`config.mk`:
```
export PLATFORM = asap7
export DESIGN_NAME = mmio_id_tracker
export DESIGN_NICKNAME = d
export VERILOG_FILES = /design/src/rtl/mmio_id_tracker.sv
export SDC_FILE = /design/constraint.sdc
export NUM_CORES = 1
export LEC_CHECK = 0
export BUFFER_PORTS_ARGS = -buffer_cell BUFx4_ASAP7_75t_R
export CAP_MARGIN = 10
export CORE_MARGIN = 1.5
export CORE_UTILIZATION = 45
export CORNER = WC
export DETAILED_ROUTE_END_ITERATION = 12
export PLACE_DENSITY_LB_ADDON = 0.08
export SETUP_SLACK_MARGIN = 10.0
export SLEW_MARGIN = 40
export SYNTH_ARGS = -nofsm -noshare
export SYNTH_HDL_FRONTEND = slang
export SYNTH_SLANG_ARGS = --single-unit
```
`constraint.sdc`:
```
# times in ps, capacitances in fF
create_clock -name clk -period 360 [get_ports clk]
set_clock_uncertainty 5 [all_clocks]
set_input_delay 36 -clock clk [delete_from_list [all_inputs] [get_ports clk]]
set_output_delay 36 -clock clk [all_outputs]
set_load 1 [all_outputs]
```
`src/rtl/mmio_id_tracker.sv`:
```
// mmio_id_tracker
//   Supplies AXI IDs for an ID-less MMIO slave. Each accepted AR/AW ID is
//   queued in a per-direction FIFO and returned on the matching R/B beat, in
//   order. AR/AW acceptance is gated so outstanding requests never exceed DEPTH.
//   Only valid/ready/ID are handled here; address, data and resp bypass it.
//
// Ports
//   clk, reset_n            clock, synchronous active-low reset
//   s_arvalid/s_arid        AR request from platform; s_arready back to it
//   m_arvalid/m_arready     AR request forwarded to the slave
//   rvalid/rready, rid      R handshake observed; ID for the current R beat
//   s_awvalid/s_awid        AW request from platform; s_awready back to it
//   m_awvalid/m_awready     AW request forwarded to the slave
//   bvalid/bready, bid      B handshake observed; ID for the current B beat
//   rd_outstanding          read IDs currently held
//   wr_outstanding          write IDs currently held
//   err_orphan              sticky: response seen while its FIFO was empty
module mmio_id_tracker #(
  parameter int unsigned ID_WIDTH  = 9,
  parameter int unsigned DEPTH     = 4,
  parameter int unsigned CNT_WIDTH = $clog2(DEPTH) + 1
) (
  input  logic                 clk,
  input  logic                 reset_n,
  input  logic                 s_arvalid,
  input  logic [ID_WIDTH-1:0]  s_arid,
  output logic                 s_arready,
  output logic                 m_arvalid,
  input  logic                 m_arready,
  input  logic                 rvalid,
  input  logic                 rready,
  output logic [ID_WIDTH-1:0]  rid,
  input  logic                 s_awvalid,
  input  logic [ID_WIDTH-1:0]  s_awid,
  output logic                 s_awready,
  output logic                 m_awvalid,
  input  logic                 m_awready,
  input  logic                 bvalid,
  input  logic                 bready,
  output logic [ID_WIDTH-1:0]  bid,
  output logic [CNT_WIDTH-1:0] rd_outstanding,
  output logic [CNT_WIDTH-1:0] wr_outstanding,
  output logic                 err_orphan
);

  localparam int unsigned PTR_WIDTH = $clog2(DEPTH);
  localparam int unsigned NUM_CH    = 2;

  // Channel 0 is the read tracker (AR->R), channel 1 the write tracker (AW->B)
  logic                 req_valid [NUM_CH];
  logic [ID_WIDTH-1:0]  req_id    [NUM_CH];
  logic                 fwd_ready [NUM_CH];
  logic                 acc_ready [NUM_CH];
  logic                 fwd_valid [NUM_CH];
  logic                 rsp_valid [NUM_CH];
  logic                 rsp_ready [NUM_CH];
  logic [ID_WIDTH-1:0]  rsp_id    [NUM_CH];
  logic [CNT_WIDTH-1:0] cnt       [NUM_CH];
  logic                 orphan    [NUM_CH];

  assign req_valid[0] = s_arvalid;
  assign req_id[0]    = s_arid;
  assign fwd_ready[0] = m_arready;
  assign rsp_valid[0] = rvalid;
  assign rsp_ready[0] = rready;
  assign req_valid[1] = s_awvalid;
  assign req_id[1]    = s_awid;
  assign fwd_ready[1] = m_awready;
  assign rsp_valid[1] = bvalid;
  assign rsp_ready[1] = bready;

  assign s_arready      = acc_ready[0];
  assign m_arvalid      = fwd_valid[0];
  assign rid            = rsp_id[0];
  assign rd_outstanding = cnt[0];
  assign s_awready      = acc_ready[1];
  assign m_awvalid      = fwd_valid[1];
  assign bid            = rsp_id[1];
  assign wr_outstanding = cnt[1];

  for (genvar g = 0; g < NUM_CH; g++) begin : g_trk
    logic [ID_WIDTH-1:0]  mem [DEPTH];
    logic [PTR_WIDTH-1:0] wptr;
    logic [PTR_WIDTH-1:0] rptr;
    logic [CNT_WIDTH-1:0] count;
    logic                 full;
    logic                 push;
    logic                 pop;

    // Gating uses only the registered count; a same-cycle pop does not free a slot
    assign full          = (count == CNT_WIDTH'(DEPTH));
    assign acc_ready[g]  = reset_n & fwd_ready[g] & ~full;
    assign fwd_valid[g]  = reset_n & req_valid[g] & ~full;
    assign push          = req_valid[g] & acc_ready[g];
    assign pop           = rsp_valid[g] & rsp_ready[g] & (count != '0);
    assign orphan[g]     = rsp_valid[g] & rsp_ready[g] & (count == '0);
    assign cnt[g]        = count;
    // Empty (or in reset) reads zero so no stale or X ID leaks out
    assign rsp_id[g]     = (reset_n && count != '0) ? mem[rptr] : '0;

    // ID storage; contents are don't-care after reset
    always_ff @(posedge clk) begin
      if (push) begin
        mem[wptr] <= req_id[g];
      end
    end

    // Pointers wrap naturally since DEPTH is a power of two
    always_ff @(posedge clk) begin
      if (!reset_n) begin
        wptr  <= '0;
        rptr  <= '0;
        count <= '0;
      end else begin
        if (push) wptr <= wptr + PTR_WIDTH'(1);
        if (pop)  rptr <= rptr + PTR_WIDTH'(1);
        case ({push, pop})
          2'b10:   count <= count + CNT_WIDTH'(1);
          2'b01:   count <= count - CNT_WIDTH'(1);
          default: count <= count;
        endcase
      end
    end
  end

  // Sticky orphan flag shared by both directions
  always_ff @(posedge clk) begin
    if (!reset_n) begin
      err_orphan <= 1'b0;
    end else if (orphan[0] || orphan[1]) begin
      err_orphan <= 1'b1;
    end
  end

endmodule
```
==> results of run 1 <==
==> power breakdown <==
group	switching (mW)	internal [mW]
clock network	0.0767	0.0675
registers	0.0151	0.276
logic	0.0547	0.0817
total	0.147	0.425
==> layer usage <==
layer	wire [um]	vias to the layer above	track usage [%]
M4	153	49	2.96
M6	0	0	0
M5	43	0	2.07
M7	0	-	0
M2	630	2796	17.8
M3	718	285	14.8
M1	-	2083	-
==> final timing paths <==
path | startpoint | endpoint | depth (start not counted)
min reg2reg | g_trk[0].mem[2][1] | g_trk[0].mem[2][1] | 2
max reg2reg | wr_outstanding[1] | g_trk[1].mem[0][4] | 9
min | rvalid | err_orphan | 3
max | flip-flop | bid[2] | 5
==> synth_stat cells <==
| cell type | number |
|---|---|
| INVx1_ASAP7_75t_R | 87 |
| OA21x2_ASAP7_75t_R | 41 |
| AO32x1_ASAP7_75t_R | 1 |
| NAND2x1_ASAP7_75t_R | 45 |
| AOI21x1_ASAP7_75t_R | 2 |
| XOR2x2_ASAP7_75t_R | 2 |
| BUFx3_ASAP7_75t_R | 5 |
| NOR3x1_ASAP7_75t_R | 1 |
| DFFHQNx1_ASAP7_75t_R | 91 |
| OAI21x1_ASAP7_75t_R | 5 |
| AND4x1_ASAP7_75t_R | 2 |
| OR4x1_ASAP7_75t_R | 20 |
| AO21x1_ASAP7_75t_R | 43 |
| NAND3x1_ASAP7_75t_R | 1 |
| AND5x1_ASAP7_75t_R | 2 |
| OA211x2_ASAP7_75t_R | 46 |
| AND2x2_ASAP7_75t_R | 12 |
| OR3x1_ASAP7_75t_R | 2 |
| BUFx2_ASAP7_75t_R | 27 |
| AO21x2_ASAP7_75t_R | 20 |
| NOR2x1_ASAP7_75t_R | 1 |
| BUFx6f_ASAP7_75t_R | 7 |
| AOI211x1_ASAP7_75t_R | 2 |
| OR2x2_ASAP7_75t_R | 3 |
| AND3x1_ASAP7_75t_R | 63 |
| AND3x4_ASAP7_75t_R | 2 |
| NAND2x2_ASAP7_75t_R | 6 |
==> repair_timing <==
action,CTS,global route
endpoints found under the setup margin,36,112
hold buffers,18,0
hold endpoints to repair,41,0
resized for setup,49,67
setup buffers,19,21
cloned,1,12
pin swaps,38,53
==> area by class of cell <==
| type | count | area (sq um) |
|---|---|---|
| Timing Repair Buffer | 147 | 15.6 |
| Inverter | 87 | 3.92 |
| Sequential cell | 91 | 26.6 |
| Multi-Input combinational cell | 329 | 33.8 |
| Tap cell | 88 | 2.57 |
| Clock buffer | 16 | 1.78 |
| Fill cell | 767 | 58.8 |
==> cells by family after synthesis <==
group,synth area share [%]
compound gates,25.3
simple gates,22.9
xor+xnor,0.487
flops,40.3
buf+inv,11.0
==> metrics by stage <==
step	setup WS, ps	hold WS, ps	utilization, %	TNS [ps]
floorplan	19.0	60.2	-	0
global placement	6.23	91.5	51.5	0
detailed placement	4.08	91.5	51.5	0
CTS	-75.9	11.0	55.7	-2331
global route	-90.6	6.40	58.9	-4422
finish	-76.8	13.7	58.9	-3291
==> registers in the layout, summed over array words and instances, names as in the netlist, named ones only <==
register and flops:
rd_outstanding 3, err_orphan 1, g_trk.rptr 4, g_trk.wptr 4
g_trk.mem 72, wr_outstanding 3
==> worst max-delay path, cell delays in order, from the launching register on <==
cell,delay [ps]
DFFHQNx2_ASAP7_75t_R,102
BUFx12f_ASAP7_75t_R,41
NAND2x1_ASAP7_75t_R,17
OA211x2_ASAP7_75t_R,55
OA21x2_ASAP7_75t_R,37
BUFx4_ASAP7_75t_R,39
==> out/metrics.cfg, run 1 <==
[run_status]
run_status=finished, violations left
violations=setup timing

[worst_setup_path]
worst_setup_path_end_kind=output port
critPathArrivalTime_ps=396
worst_path_max_fanout=25
critPathRequiredTime_ps=319
path_class=reg2out
ff2ff_setup_slack_ps=-43
worstSetupStartpointType=flip-flop

[routing]
avgViaCountPerCell=6.88
drt_drc_violations_left=0
post_route_wl_mm=1.55
dr.pass1.iters=4
final_antenna_net_count=0
vias=5213
drt_iter0_markers=126
avgRoutedWirePerCell_um=2.04

[placed_design]
place_congestion=0.541
detailed_place_hpwl_um=981
port_buffers=56
place_area_sq_um=73.7
placed_cells_incl_taps=677

[pwr]
total_power_uw=573
ir_worst_vdd_mv=2.33
power_per_cell_area_nw_per_um2=6800
static-leakage-power_nw=1280

[synthesis]
mappedNetlistNets=567
yosysWarningCount=1
synth_cell_types=27
yosys_register_bits=91
yosys.area.top_type_share_pct=40.3
synthesis.area_sq_um=65.8
postSynthCellCount=539
largest_area_contributor_in_the_netlist=DFFHQNx1_ASAP7_75t_R
synth_area_leaders=DFFHQNx1_ASAP7_75t_R 40%, AND3x1_ASAP7_75t_R 8.4%, OA211x2_ASAP7_75t_R 8.2%, OA21x2_ASAP7_75t_R 6.4%, NAND2x1_ASAP7_75t_R 6.0%
syn_area_per_cell_sq_um=0.122
synth_sequential_area_ratio_pct=40.3

[grt]
globalRoute.totalOverflow=0
grt_max_degree=31
globalRouteTotalUtil_pct=7.73
vias_in_the_first_global_route=4641
wire_length_of_the_first_global_routing_pass_mm=2.26

[floorplan]
chipWidth_um=15.1
core_region_area_sq_um=143
fp.dieArea_sq_um=228
io_pins=57
floorplan.rows=44
fp.dieH_um=15.1
floorplan.initialDensity_pct=46.0

[sta]
period_minus_slack_ps=437
timing.final.crit_share_pct=121
max-slew-margin-rel_pct=47.2
setup_slack_ps=-76.8
slew_violations=0
finalSetupViolations=98
grt_setup_unrepaired=yes
final_hold_viol_count=0
timing_worst_slew_pin_value_ps=169
fmax_mhz=2290

[final_layout]
post_route_cells_drive_above_1_share_pct=47.2
mostFrequentLayoutCell=DFFHQNx1_ASAP7_75t_R
most-common-layout-cells=89 x DFFHQNx1_ASAP7_75t_R, 81 x INVx1_ASAP7_75t_R, 61 x AND3x1_ASAP7_75t_R
layoutNonFillerInstCount=758
design.final.nets=693
finalInstanceArea_sq_um=84.2
synthToLayoutAreaGrowth_pct=28.0
antenna-diode-count=0

[clocking]
clock_tree_from_tritoncts=built
cts_buffers=9
maximum_number_of_buffers_from_clock_root_to_sink=2
clock-sinks=91
htreeDepth=3
clkSlewWorstSetupHoldPaths_ps=38
worstSkewPairLatency_ps=95
cts-root-buf=BUFx4_ASAP7_75t_R

[flow_run]
drv.max_cap_violation_count=0

[min_path]
min_path_type=in2reg

Note: power is estimated with default switching activity, not from simulation.
==> inputs of run 2 (changes only) <==
--- a/config.mk
+++ b/config.mk
@@ -6,13 +6,13 @@
 export NUM_CORES = 1
 export LEC_CHECK = 0
 export BUFFER_PORTS_ARGS = -buffer_cell BUFx4_ASAP7_75t_R
-export CAP_MARGIN = 10
 export CORE_MARGIN = 1.5
 export CORE_UTILIZATION = 45
 export CORNER = WC
 export DETAILED_ROUTE_END_ITERATION = 12
 export PLACE_DENSITY_LB_ADDON = 0.08
 export SETUP_SLACK_MARGIN = 10.0
+export SKIP_LAST_GASP = 1
 export SLEW_MARGIN = 40
 export SYNTH_ARGS = -nofsm -noshare
 export SYNTH_HDL_FRONTEND = slang
==> run 2 against run 1 <==
Compared with the run above:
- the run still ends with setup timing unresolved
- power about the same
- combinational power about the same
- clock power about the same
- global-route usage down 0.058 points
- hold slack better by 0.28 ps
- core utilization up 0.21 points
- via count down 0.73%
- final cell count up 0.40%
- sequential share of layout area down 0.11 points
- final area up 0.36%
- highest routed layer unchanged
==> out/metrics.cfg, run 2 (same netlist as run 1, synthesis figures left out) <==
[floorplan]
fp.dieH_um=15.1
floorplan.initialDensity_pct=46.0
floorplan.rows=44
io_pins=57
fp.dieArea_sq_um=228
core_region_area_sq_um=143
chipWidth_um=15.1

[grt]
grt_max_degree=31
globalRoute.totalOverflow=0
wire_length_of_the_first_global_routing_pass_mm=2.25
globalRouteTotalUtil_pct=7.67
vias_in_the_first_global_route=4635

[final_layout]
registers.top_by_ff_count=g_trk.mem
largest_registers=g_trk.mem (72), g_trk.rptr (4), g_trk.wptr (4)
postLayoutCoreUtil_pct=59.1
fillCellCount=753
largest_register_ffs=72
synthToLayoutAreaGrowth_pct=28.4
post_route_cells_drive_above_1_share_pct=47.1
mostFrequentLayoutCell=DFFHQNx1_ASAP7_75t_R
most-common-layout-cells=89 x DFFHQNx1_ASAP7_75t_R, 81 x INVx1_ASAP7_75t_R, 62 x AND3x1_ASAP7_75t_R
design.final.nets=696
antenna-diode-count=0

[placed_design]
detailed_place_hpwl_um=981
port_buffers=56
place_congestion=0.541
detailedPlace.worstSlack_ps=4.08

[clocking]
cts_buffers=9
cts-root-buf=BUFx4_ASAP7_75t_R
maximum_number_of_buffers_from_clock_root_to_sink=2
clkSlewWorstSetupHoldPaths_ps=38
htreeDepth=3
clock_tree_from_tritoncts=built
worstSkewPairLatency_ps=96
clock-sinks=91

[routing]
final_antenna_net_count=0
avgViaCountPerCell=6.80
vias=5175
avgRoutedWirePerCell_um=2.04
m4_length_um=148
wl_m2_um=633
drt_iter0_markers=76
drt_drc_violations_left=0
dr.pass1.iters=3
post_route_wl_mm=1.55
detailroute.wirelength.m3_um=728
maxUsedRoutingLayer=M5

[worst_setup_path]
ff2ff_setup_slack_ps=-39
critPathArrivalTime_ps=396
worstSetupStartpointType=flip-flop
worst_path_largest_cell_delay_ps=103
critPathSlowestCell=DFFHQNx2_ASAP7_75t_R
worst_path_max_fanout=25
worst_setup_path_end_kind=output port
critPathRequiredTime_ps=319
path_class=reg2out
path_cells=BUFx12f, NAND2x1, OA211x2, OA21x2, BUFx4

[sta]
final_hold_viol_count=0
timing.final.crit_share_pct=122
timing.setup.tns_ps=-2983
hold-worst-slack_ps=14.0
timing_worst_slew_pin_value_ps=158
slew_violations=0
fmax_mhz=2290
finalSetupViolations=94
grt_setup_unrepaired=yes
period_minus_slack_ps=437
setup_slack_ps=-77.4
max-slew-margin-rel_pct=50.8

[min_path]
min_path_type=in2reg

[run_status]
run_status=finished, violations left
violations=setup timing

[pwr]
power_per_cell_area_nw_per_um2=6780
ir_worst_vdd_mv=2.33
static-leakage-power_nw=1300

[flow_run]
drv.max_cap_violation_count=0

==> run 2: changes by cell type in the layout (fill, tap and decap cells not counted), moves of 2 or more <==
cell / delta
AND2x2_ASAP7_75t_R: +3
BUFx4_ASAP7_75t_R: +2
BUFx2_ASAP7_75t_R: -2
BUFx6f_ASAP7_75t_R: +3
AND2x4_ASAP7_75t_R: -2
==> run 2: cell type report <==
class,instances,area (sq um),area share (%)
inverters,87,3.92,4.64
repair buffers,149,16.0,18.9
clock buffers,16,1.78,2.10
multi-input cells,330,33.7,39.9
flip-flops and latches,91,26.6,31.4
well taps,88,2.57,3.04
==> run 2: worst max-delay path: cells and delay by family (launching register included) <==
| kind | cells | cell delay, ps |
|---|---|---|
| AO/OA/AOI/OAI | 2 | 91 |
| AND/OR/NAND/NOR | 1 | 17 |
| flip-flops | 1 | 103 |
| buffers and inverters | 2 | 81 |
==> run 2: metrics by stage <==
step | total power, mW | instance area (sq um) | instances
2_1_floorplan | 0.388 | 65.8 | 539
3_3_place_gp | 0.415 | 73.7 | 677
3_5_place_dp | 0.415 | 73.7 | 677
4_1_cts | 0.562 | 79.5 | 730
5_1_grt | 0.588 | 84.5 | 761
6_report | 0.573 | 84.5 | 761
==> run 2: path summary, 6_finish.rpt <==
| check | depth (start not counted) | to | start |
|---|---|---|---|
| setup reg to reg | 8 | g_trk[1].mem[0][1] | wr_outstanding[2] |
| hold reg to reg | 2 | flip-flop | g_trk[0].rptr[0] |
| setup / recovery | 5 | bid[1] | flip-flop |
| hold / removal | 3 | err_orphan | rvalid |
==> run 2: power by group <==
part | switching [mW] | internal (mW) | leakage [nW]
registers | 0.0149 | 0.276 | 247
logic | 0.0548 | 0.0817 | 1020
clock network | 0.0766 | 0.0675 | 29.9
total | 0.146 | 0.425 | 1300
==> run 2: routing by layer <==
metal  track usage (%)  vias to the layer above
M1                   -                     2090
M2                17.6                     2782
M3                14.7                      262
M4                2.96                       41
M5                2.07                        0
M6                   0                        0
M7                   0                        -
==> run 2: what timing repair did <==
item                                    in CTS  in global routing
pin swaps                                    9                 52
hold buffers                                18                  0
endpoints found under the setup margin      36                112
cloned                                       1                 14
setup buffers                               19                 22
resized for setup                           38                 74
endpoints found under the hold margin       43                  0
